**src/rtl/sigma_delta_dac.sv**
```systemverilog
// First-order sigma-delta DAC: double-buffered WIDTH-bit samples, each played out as a
// 2^WIDTH-cycle pulse-density frame whose ones-count equals the sample value.
module sigma_delta_dac #(
    parameter int WIDTH = 8
) (
    input  logic             clk,
    input  logic             rst_n,
    input  logic             start,
    input  logic             stop,
    input  logic [WIDTH-1:0] sample_in,
    input  logic             sample_valid,
    output logic             sample_ready,
    output logic             dac_out,
    output logic             busy,
    output logic             frame_done,
    output logic             underrun
);

    typedef enum logic {
        IDLE,
        RUN
    } state_t;

    state_t state, state_next;

    logic [WIDTH-1:0] hold;
    logic             hold_full;
    logic [WIDTH-1:0] cur;
    logic [WIDTH-1:0] acc;
    logic [WIDTH-1:0] count;
    logic             stop_pending;

    logic             do_load;
    logic             last_bit;
    logic             accept;
    logic [WIDTH:0]   sum;

    assign sample_ready = !hold_full;
    assign busy         = (state == RUN);
    assign accept       = sample_valid && !hold_full;
    assign last_bit     = (count == '1);
    assign sum          = {1'b0, acc} + {1'b0, cur};

    always_ff @(posedge clk or negedge rst_n) begin
        if (!rst_n) begin
            state <= IDLE;
        end else begin
            state <= state_next;
        end
    end

    // A load happens on the start edge and on every frame boundary that does not exit.
    always_comb begin
        state_next = state;
        do_load    = 1'b0;
        case (state)
            IDLE: begin
                if (start) begin
                    state_next = RUN;
                    do_load    = 1'b1;
                end
            end
            RUN: begin
                if (last_bit) begin
                    if (stop_pending || stop) begin
                        state_next = IDLE;
                    end else begin
                        do_load = 1'b1;
                    end
                end
            end
            default: state_next = IDLE;
        endcase
    end

    always_ff @(posedge clk or negedge rst_n) begin
        if (!rst_n) begin
            hold         <= '0;
            hold_full    <= 1'b0;
            cur          <= '0;
            acc          <= '0;
            count        <= '0;
            stop_pending <= 1'b0;
            dac_out      <= 1'b0;
            frame_done   <= 1'b0;
            underrun     <= 1'b0;
        end else begin
            frame_done <= 1'b0;
            underrun   <= 1'b0;

            if (state == IDLE) begin
                dac_out      <= 1'b0;
                acc          <= '0;
                count        <= '0;
                stop_pending <= start && stop;
            end else begin
                acc     <= sum[WIDTH-1:0];
                dac_out <= sum[WIDTH];
                count   <= count + WIDTH'(1);
                if (stop) begin
                    stop_pending <= 1'b1;
                end
                if (last_bit) begin
                    frame_done <= 1'b1;
                end
            end

            // Load only empties a full register, accept only fills an empty one, so they never collide.
            if (do_load) begin
                if (hold_full) begin
                    cur       <= hold;
                    hold_full <= 1'b0;
                end else begin
                    cur      <= '0;
                    underrun <= 1'b1;
                end
            end

            if (accept) begin
                hold      <= sample_in;
                hold_full <= 1'b1;
            end
        end
    end

endmodule

```
**config.mk**
```make
export PLATFORM = ihp-sg13g2
export DESIGN_NAME = sigma_delta_dac
export DESIGN_NICKNAME = d
export VERILOG_FILES = /design/src/rtl/sigma_delta_dac.sv
export SDC_FILE = /design/constraint.sdc
export NUM_CORES = 1
export LEC_CHECK = 0
export BUFFER_PORTS_ARGS = -buffer_cell sg13g2_buf_2
export CAP_MARGIN = 20
export CORE_UTILIZATION = 55
export DETAILED_ROUTE_END_ITERATION = 10
export HOLD_SLACK_MARGIN = 0.15
export PLACE_DENSITY_LB_ADDON = 0.05
export SYNTH_ARGS = -nofsm -noshare
export SYNTH_HDL_FRONTEND = slang
export SYNTH_SLANG_ARGS = --single-unit
```
**constraint.sdc**
```tcl
create_clock -name clk -period 1.4 [get_ports clk]
set_clock_uncertainty 0.15 [all_clocks]
set_input_delay 0.14 -clock clk [delete_from_list [all_inputs] [get_ports clk]]
set_output_delay 0.14 -clock clk [all_outputs]
set_load 0.02 [all_outputs]
```
# [Word level (Yosys, flattened, before mapping)]
# Index checks and enable logic that the tools add are counted.
[totals] ramBits=0 latchBits=0 inputBits=13 memories=0 rom_bits=0 output_inout_bits=5 elab_cells=38 reg_bits=38
[op_classes] n_lt_le_gt_ge=0 bitwise=1 n_reduce_logical=5 multipliers=0 div=0 add_sub_neg=2 shifts=0 n_eq_ne=2 n_mux=18
[op_table] op="$mux W8" count=3
[op_table] op="$mux W1" count=13
[op_table] op="$add A8 B8 Y9" count=1
[op_table] op="$add A8 B1 Y8 const B" count=1
[op_table] op="$eq A8 B8 Y1 const B" count=1
[op_table] op="$pmux W1 S2" count=2
[op_table] op="$logic_and A1 B1 Y1" count=2
[op_table] op="$ne A2 B2 Y1 const B" count=1
[op_table] op="$reduce_bool A2 Y1" count=1
[op_table] op="$logic_not A1 Y1" count=1
[op_table] op="$logic_or A1 B1 Y1" count=1
[op_table] op="$not A1 Y1" count=1

# [Depth between registers and ports, before layout]
# Gate-level depths: netlist (run 1).
[logic_depth] word_depth=6 ltp_mapped=6 depth_no_buf=5

# [Least setup slack after synthesis (run 1)]
# Ideal clock, no wire load.
[synth_path] path_kind="register to register" from="register count[0]" to="register cur[5]" stages_incl_launch_ff=7 setup_time_ns=0.119 synth_period_minus_slack_ns=1.247 n_path_buf=1 arrival_ns=0.978 setup_slack_ns=0.153 required_ns=1.131 cell_sequence="dfrbpq_1 > and4_2 > and4_1 > a22oi_1 > buf_4 > and2_1 > a21o_1"
[synth_via] elab_chain_len=3
[synth_rtl] item="from (decl)" line="30" source="logic [WIDTH-1:0] count;"
[synth_rtl] item="from (signal assigned)" line="99" source="count <= count + WIDTH'(1);"
[synth_rtl] item="$eq A8 B8 Y1" line="41" source="assign last_bit = (count == '1);"
[synth_rtl] item="$mux W1" line="64" source="if (last_bit) begin"
[synth_rtl] item="$pmux W1 S2" line="56" source="case (state)"
[synth_rtl] item="to (signal assigned)" line="111" source="cur <= hold;"
[synth_rtl] item="to (decl)" line="28" source="logic [WIDTH-1:0] cur;"
# Every way passes these cells.
# A chain may end at the register's enable or synchronous reset.

# [Final worst setup path (run 1)]
[layout_path] from="register count[3]" to="register cur[6]"
# Same word-level chain as after synthesis.

==> results of run 1 <==
## worst max-delay path by stage
stage / to / slack (ns) / cells after the start
global placement: cur[0] / 0.12 / 6
detailed placement: cur[6] / 0.06 / 6
CTS: cur[6] / 0.05 / 6
floorplan: cur[5] / 0.15 / 6
global route: cur[6] / -0.006 / 6
finish: cur[6] / 0.09 / 6
## power breakdown
group / switching, W / internal, W
Combinational: 0.0000431 / 0.000120
Clock: 0.000232 / 0.000239
Sequential: 0.0000286 / 0.00156
## what timing repair did
action                                 4_1_cts  5_1_grt
endpoints found under the hold margin       18        0
gates resized for setup                      0        1
setup endpoints to repair                    0       10
setup buffers                                0        2
hold buffers                                17        0
## flip-flops by register name, summed over array words and instances, names as in the netlist
name and flops:
acc 8, hold_full 1, stop_pending 1, cur 8, underrun 1, busy 1, count 8, frame_done 1
hold 8, dac_out 1
## layout make-up
class | count | area [µm²] | share of cell area (%)
Timing Repair Buffer | 54 | 577 | 14.6
Multi-Input combinational cell | 123 | 1360 | 34.4
Inverter | 2 | 12.7 | 0.321
Clock inverter | 2 | 10.9 | 0.275
Clock buffer | 9 | 131 | 3.30
Sequential cell | 38 | 1860 | 47.1
## cells in the final DEF, fill, tap and decap left out, types with 5 or more instances in the layout
master,synthesis,layout
buf_1,3,20
buf_2,0,17
and2_1,14,14
xnor2_1,11,11
nand4_1,5,5
a21o_1,13,13
nor2_1,23,23
buf_4,1,9
dfrbpq_1,38,37
mux2_1,9,9
dlygate4sd3_1,0,17
xor2_1,7,7
o21ai_1,6,6
a21oi_1,5,5
nand2_1,6,6
## critical path, stage by stage, from the launching register on
cell,delay [ns]
dfrbpq_1,0.19
and4_2,0.19
and4_1,0.17
a22oi_1,0.14
buf_1,0.15
and2_1,0.09
a21o_1,0.10
## per-layer routing
metal | global-route usage [%] | up-vias
Metal2 | 16.9 | 603
Metal5 | 0 | -
Metal3 | 9.17 | 34
Metal1 | - | 731
Metal4 | 0 | 0
## cell families after synthesis
family | after synthesis | synth area share (%)
compound gates | 28 | 9.65
xor+xnor | 18 | 7.99
mux | 9 | 4.99
simple gates | 68 | 19.0
flops | 38 | 56.9
buf+inv | 6 | 1.50
## per-stage QoR
| stage | setup slack (ns) | hold slack (ns) |
|---|---|---|
| CTS | 0.0484 | 0.164 |
| detailed placement | 0.0625 | 0.130 |
| finish | 0.0882 | 0.161 |
| global route | -0.00555 | 0.177 |
| floorplan | 0.153 | 0.0870 |
| global placement | 0.122 | 0.129 |
==> run_results.csv, run 1 <==
group,metric,value,unit
timing,max_slew_headroom,90.0,%
timing,timing.final.crit_period,1.31,ns
finish,utilization,68.1,%
route,wirelength,5220,µm
finish,drive_above_1_share,13.2,%
finish,antenna_cells,0,
route,routed.top_layer,"Metal4",
clocking,clock_tree.buffer_depth,2,
route,number_of_remaining_drc_errors,0,
route,route.antenna.remaining_nets,0,
min_path,worst_hold_path.num_cells,1,
logic_synthesis,mean_syn_cell_area,19.6,µm²
logic_synthesis,synth-main-ff-cell,"dfrbpq_1",
global_routing,grt_overflow,0,
logic_synthesis,netlist_top_cells_area,"dfrbpq_1 57%, nor2_1 5.1%, a21o_1 5.0%, mux2_1 5.0%, xnor2_1 4.9%",
worst_setup_path,cp_data_arrival_time,1.26,ns
finish,layout_overhead_on_the_synthesized_area,20.9,%
die,taps,0,
worst_setup_path,startpoint_of_the_worst_slack_reg_to_reg_timing_path,"count[3]",
timing,final.period_utilization,93.7,%
logic_synthesis,ys_warn_count,1,
finish,design.final.nets,241,
finish,final_area,0.00396,mm²
power,total_leakage_power,139,nW
worst_setup_path,r2r_cells,6,
status,run_status,"complete, no violations",
global_routing,track_usage,6.27,%
clocking,cts_htree_levels,3,
logic_synthesis,synth.cells.most_frequent,"38 x dfrbpq_1, 23 x nor2_1, 14 x and2_1, 13 x a21o_1, 11 x xnor2_1",
min_path,min_delay_worst_endpoint,"cur[7]",
timing,finalHoldViolCount,0,
timing,setup_total_negative_slack,0,ns
route,metal3WireLength,2170,µm
logic_synthesis,yosysMostFrequentCell,"dfrbpq_1",
timing,timing_max_transition_violations_final,0,
route,detailroute.wirelength.metal4,150,µm
die,die_y,112,µm
clocking,clock_network_latency_to_the_later_pin_of_the_worst_skew_pair,0.22,ns
worst_setup_path,required,1.35,ns
die,effective_utilization_at_floorplan,56.3,%
place,placed_area,0.00352,mm²
route,number_of_vias_after_detailed_routing,1368,
global_routing,number_of_global_route_vias_before_repair,1431,
die,placeableCoreArea,0.00581,mm²
timing,tightestPinTransition,0.250,ns
logic_synthesis,synthesis.instances,167,
power,power.density,562,mW/mm²
timing,drv_fanout,0,
worst_setup_path,crit_path_start,"count[3]",
worst_setup_path,cp-start-kind,"register",
place,gp_routability_congestion,0.496,
logic_synthesis,netlist-cell-type-count,28,
logic_synthesis,synthesis.area,0.00327,mm²
die,boundaryPins,18,
power,p_total,0.00222,W
clocking,cts_buffers,9,
die,die-area,0.0126,mm²
route,dr.first_iter.drc_count,64,
finish,finalNonFillerCells,228,
finish,nFillCells,281,
route,wirelength_metal2,2890,µm
clocking,cts_tree,"built",
logic_synthesis,netlist.top_cell.by_area,"dfrbpq_1",
min_path,start_point_of_the_worst_min_delay_path,"hold[7]",
clocking,ctsRootBufferMaster,"buf_4",
place,io_buffers,17,
timing,max_clock_freq,0.762,GHz
worst_setup_path,r2r-end,"cur[6]",
clocking,path_clk_slew,0.04,ns
global_routing,antenna_violations_before_repair,0,
min_path,worstHoldPathType,"register to register",
global_routing,grt_start_max_net_pins,9,
logic_synthesis,synth-seq-cells,38,
place,hpwlAfterDp,3530,µm
logic_synthesis,synth_fp_nets,180,
logic_synthesis,proportion_of_netlist_area_held_by_the_largest_area_contributor,56.9,%
route,routed_wire_length_per_instance,22.9,µm
die,row_count,20,
worst_setup_path,criticalPathCategory,"register to register",
worst_setup_path,max_fanout_on_critical_path,5,
global_routing,grt_first_pass_wirelength,8580,µm
route,post_drt_via_cell_ratio,6.00,
job,cap_viol_max_count,0,
die,fp.dieW,112,µm
clocking,clock-sinks,38,
worst_setup_path,r2r_setup_slack,0.09,ns
logic_synthesis,ys_seq_area_share,56.9,%
place,place_inst,198,
route,firstDrtPassIters,4,
worst_setup_path,end_kind,"register",
timing,setup-violations-final,0,
power,worst_ir_drop_vdd,4.28,mV
Power figures use the tool's default switching activity.
==> run 2, diff against run 1 <==
--- a/config.mk
+++ b/config.mk
@@ -10,7 +10,7 @@
 export CORE_UTILIZATION = 55
 export DETAILED_ROUTE_END_ITERATION = 10
 export HOLD_SLACK_MARGIN = 0.15
-export PLACE_DENSITY_LB_ADDON = 0.05
+export PLACE_DENSITY = 0.78
 export SYNTH_ARGS = -nofsm -noshare
 export SYNTH_HDL_FRONTEND = slang
 export SYNTH_SLANG_ARGS = --single-unit
==> run_results.csv, run 2 (synthesized netlist as in run 1, its figures left out) <==
group,metric,value,unit
die,fp.dieW,112,µm
die,die_y,112,µm
clocking,clock_tree.buffer_depth,2,
global_routing,track_usage,6.15,%
clocking,path_clk_slew,0.04,ns
power,internal_power,0.00190,W
clocking,clock-sinks,38,
worst_setup_path,cp_data_arrival_time,1.27,ns
global_routing,number_of_global_route_vias_before_repair,1396,
place,gp_routability_congestion,0.495,
finish,antenna_cells,0,
route,number_of_vias_after_detailed_routing,1364,
power,net-switching-power,0.000307,W
timing,tightestPinTransition,0.249,ns
power,power.share.sequential,72.2,%
finish,drive_above_1_share,14.3,%
timing,max_clock_freq,0.759,GHz
die,die-area,0.0126,mm²
finish,commonest_cells_after_routing_fill_and_taps_aside,"37 x dfrbpq_1, 23 x nor2_1, 18 x buf_2, 15 x dlygate4sd3_1, 15 x buf_1",
clocking,clock_network_latency_to_the_later_pin_of_the_worst_skew_pair,0.22,ns
die,effective_utilization_at_floorplan,56.3,%
route,routed_wire_length_per_instance,23.2,µm
finish,nFillCells,279,
finish,regArea,0.00186,mm²
worst_setup_path,criticalPathCategory,"register to register",
die,placeableCoreArea,0.00581,mm²
global_routing,global_route.usage.metal2,17.1,%
worst_setup_path,r2r_setup_slack,0.08,ns
power,comb_power_share,6.3,%
place,io_buffers,17,
clocking,cts_buffers,9,
timing,timing_max_transition_violations_final,0,
place,placed_area,0.00349,mm²
finish,design.final.nets,236,
global_routing,antenna_violations_before_repair,0,
finish,final_area,0.00391,mm²
power,total_leakage_power,142,nW
power,clock_power_share,21.4,%
global_routing,global_route.peak_usage_layer,"Metal2",
worst_setup_path,max_fanout_on_critical_path,8,
route,firstDrtPassIters,5,
route,post_drt_via_cell_ratio,6.12,
job,cap_viol_max_count,0,
status,run_status,"complete, no violations",
clocking,ctsRootBufferMaster,"buf_4",
route,wirelength,5170,µm
global_routing,grt_first_pass_wirelength,8400,µm
timing,max_slew_headroom,90.1,%
timing,drv_fanout,0,
die,boundaryPins,18,
global_routing,grt_start_max_net_pins,9,
min_path,worstHoldPathType,"register to register",
clocking,cts_htree_levels,3,
finish,finalNonFillerCells,223,
power,worst_ir_drop_vdd,6.88,mV
worst_setup_path,end_kind,"register",
clocking,cts_tree,"built",
place,place_inst,194,
finish,most_common_cell_after_layout_fill_and_taps_aside,"dfrbpq_1",
timing,finalHoldViolCount,0,
die,row_count,20,
route,dr.first_iter.drc_count,39,
finish,layout_overhead_on_the_synthesized_area,19.5,%
timing,timing.final.crit_period,1.32,ns
finish,multiInputGateArea,0.00136,mm²
timing,final.period_utilization,94.1,%
route,route.antenna.remaining_nets,0,
place,hpwlAfterDp,3720,µm
finish,utilization,67.3,%
global_routing,grt_overflow,0,
power,power.density,564,mW/mm²
timing,setup-violations-final,0,
die,taps,0,
timing,setup_repair_after_global_routing_missed_its_margin,"true",
worst_setup_path,required,1.35,ns
route,number_of_remaining_drc_errors,0,
global_routing,metal4_track_utilization_from_global_routing,0,%
global_routing,gr-usage-metal3,8.59,%
power,switching_share,13.9,%
worst_setup_path,cp-start-kind,"register",
run 2: layout make-up:
type	instances	share of cell area, %
Multi-Input combinational cell	123	34.8
Clock buffer	9	3.34
Timing Repair Buffer	49	13.6
Inverter	2	0.325
Sequential cell	38	47.7
Clock inverter	2	0.278
run 2: path summary, 6_finish.rpt:
kind                       cells past startpoint     start     end
setup reg to reg                               5  count[2]  cur[3]
hold reg to reg                                1   hold[7]  cur[7]
min in group asynchronous                      2     rst_n  cur[2]
setup / recovery                               5  count[2]  cur[3]
hold / removal                                 1   hold[7]  cur[7]
max in group asynchronous                      3     rst_n  acc[7]
run 2: metal layers:
layer   vias to the layer above  wire length, µm
Metal1                      723                -
Metal2                      620             2940
Metal3                       21             2080
Metal4                        0              150
Metal5                        -                0
run 2: timing repair:
action,CTS,global route
endpoints found under the setup margin,0,9
hold endpoints to repair,17,0
hold buffers,15,0
resized for setup,0,2
setup buffers,0,3
run 2: through the flow:
stage | power, W | hold WS (ns) | worst slack (ns) | TNS, ns
floorplan | 0.00165 | 0.0870 | 0.153 | 0
global placement | 0.00169 | 0.120 | 0.102 | 0
detailed placement | 0.00170 | 0.136 | 0.0537 | 0
CTS | 0.00222 | 0.164 | 0.0455 | 0
global route | 0.00228 | 0.171 | -0.0104 | -0.0408
finish | 0.00220 | 0.162 | 0.0827 | 0
run 2: power groups by stage:
stage          clock (W)  combinational, W  sequential, W
3_3_place_gp           0         0.0000845        0.00161
5_1_grt         0.000535          0.000150        0.00160
2_1_floorplan          0         0.0000533        0.00160
3_5_place_dp           0         0.0000894        0.00161
4_1_cts         0.000489          0.000136        0.00159
6_report        0.000472          0.000139        0.00159
run 2: critical path: stages (launching register included):
cell and delay, ns:
dfrbpq_1 0.21, and4_2 0.20, and4_1 0.17, a22oi_1 0.14, nor2_2 0.19, a21o_1 0.15
==> run 3, diff against run 2 <==
==> constraint.sdc (replaced) <==
create_clock -name clk -period 1.4 [get_ports clk]
set_clock_uncertainty 0.15 [all_clocks]
set_input_delay 0 -clock clk [delete_from_list [all_inputs] [get_ports clk]]
set_output_delay 0 -clock clk [all_outputs]
set_load 0.02 [all_outputs]
==> run_results.csv, run 3 (synthesized netlist as in run 1, its figures left out) <==
group,metric,value,unit
clocking,path_clk_slew,0.04,ns
place,place_ws,-0.00668,ns
power,clock_power_share,21.3,%
die,placeableCoreArea,0.00581,mm²
route,routed_wire_length_per_instance,21.4,µm
timing,timing_max_transition_violations_final,0,
die,taps,0,
place,gp_routability_congestion,0.492,
worst_setup_path,end_kind,"register",
die,fp.dieW,112,µm
global_routing,antenna_violations_before_repair,0,
place,io_buffers,17,
clocking,cts_buffers,9,
finish,regArea,0.00187,mm²
power,net-switching-power,0.000300,W
route,wirelength,4800,µm
clocking,cts_tree,"built",
timing,max_slew_headroom,90.4,%
power,total_leakage_power,142,nW
timing,final.period_utilization,94.2,%
die,die-area,0.0126,mm²
finish,layout_overhead_on_the_synthesized_area,20.1,%
power,worst_ir_drop_vdd,4.77,mV
route,number_of_remaining_drc_errors,0,
finish,commonest_cells_after_routing_fill_and_taps_aside,"36 x dfrbpq_1, 23 x nor2_1, 19 x buf_2, 16 x dlygate4sd3_1",
place,hpwlAfterDp,3580,µm
die,die_y,112,µm
die,boundaryPins,18,
place,placed_area,0.00348,mm²
power,internal_power,0.00190,W
route,firstDrtPassIters,4,
global_routing,track_usage,5.86,%
min_path,worstHoldPathType,"register to register",
finish,antenna_cells,0,
power,power.density,560,mW/mm²
route,route.antenna.remaining_nets,0,
global_routing,grt_overflow,0,
route,post_drt_via_cell_ratio,5.74,
timing,tightestPinTransition,0.241,ns
worst_setup_path,cp-start-kind,"register",
clocking,clock_network_latency_to_the_later_pin_of_the_worst_skew_pair,0.22,ns
worst_setup_path,cp_data_arrival_time,1.27,ns
timing,timing.final.crit_period,1.32,ns
clocking,clock_tree.buffer_depth,2,
timing,setup_repair_after_global_routing_missed_its_margin,"true",
finish,most_common_cell_after_layout_fill_and_taps_aside,"dfrbpq_1",
timing,finalHoldViolCount,0,
route,dr.first_iter.drc_count,38,
die,effective_utilization_at_floorplan,56.3,%
power,power.share.sequential,72.4,%
timing,setup_ws_post_layout,0.0810,ns
finish,utilization,67.7,%
clocking,cts_htree_levels,3,
finish,drive_above_1_share,15.2,%
finish,nFillCells,274,
finish,design.final.nets,237,
clocking,clock-sinks,38,
die,row_count,20,
finish,final_area,0.00393,mm²
route,number_of_vias_after_detailed_routing,1286,
job,cap_viol_max_count,0,
finish,multiInputGateArea,0.00136,mm²
global_routing,grt_start_max_net_pins,9,
timing,setup-violations-final,0,
power,switching_share,13.6,%
clocking,ctsRootBufferMaster,"buf_4",
timing,max_clock_freq,0.758,GHz
worst_setup_path,criticalPathCategory,"register to register",
worst_setup_path,max_fanout_on_critical_path,7,
status,run_status,"complete, no violations",
power,comb_power_share,6.2,%
global_routing,grt_first_pass_wirelength,8190,µm
worst_setup_path,required,1.36,ns
global_routing,number_of_global_route_vias_before_repair,1357,
timing,drv_fanout,0,
timing,setup_total_negative_slack,0,ns
run 3: cell count changes in the layout (fill, tap and decap cells not counted), sizes merged:
| cell | previous run | this run |
|---|---|---|
| dlygate4sd3 | 15 | 16 |
run 3: routing by layer:
layer   global-route usage [%]  vias to the layer above  routed length [µm]
Metal1                       -                      725                   -
Metal2                    16.7                      557                2900
Metal5                       0                        -                   0
Metal4                       0                        0                   8
Metal3                    7.89                        4                1890
run 3: worst max-delay path, stage by stage (launching register included):
cell	delay, ns
dfrbpq_1	0.19
and4_2	0.19
and4_1	0.19
a22oi_1	0.15
buf_2	0.15
and2_1	0.08
a21o_1	0.10
run 3: what timing repair did:
action	in CTS	in global routing
resized for setup	0	3
setup endpoints to repair	5	9
pin swaps	1	2
hold buffers	16	0
endpoints found under the hold margin	45	0
setup buffers	3	2
run 3: cell type report:
type | instances | area share [%]
inverter | 2 | 0.323
clock buffer | 9 | 3.32
timing repair buffer | 50 | 14.0
clock inverter | 2 | 0.277
sequential | 38 | 47.5
multi-input combinational | 123 | 34.6
run 3: power by group through the flow:
stage / logic [W] / clock network, W / registers [W]
detailed placement: 0.0000885 / 0 / 0.00161
global placement: 0.0000849 / 0 / 0.00161
finish: 0.000137 / 0.000469 / 0.00159
CTS: 0.000137 / 0.000481 / 0.00159
global route: 0.000148 / 0.000528 / 0.00160
floorplan: 0.0000533 / 0 / 0.00160
run 3: worst paths after layout:
check                               from        to  slack [ns]  cells after the start
worst max-delay path            count[3]    cur[3]        0.08                      6
worst min-delay path             hold[1]    cur[1]        0.16                      1
worst max register to register  count[3]    cur[3]        0.08                      6
worst min register to register   hold[1]    cur[1]        0.16                      1
max in group asynchronous          rst_n  count[0]        0.42                      4
min in group asynchronous          rst_n    acc[6]        0.23                      2
run 3: metrics by stage:
| step | std cells | hold slack (ns) | total power (W) |
|---|---|---|---|
| after CTS | 222 | 0.167 | 0.00221 |
| after detailed placement | 192 | 0.0410 | 0.00170 |
| after global routing | 224 | 0.175 | 0.00228 |
| after global placement | 192 | 0.0401 | 0.00169 |
| after floorplan | 167 | -0.0530 | 0.00165 |
| final | 224 | 0.164 | 0.00220 |
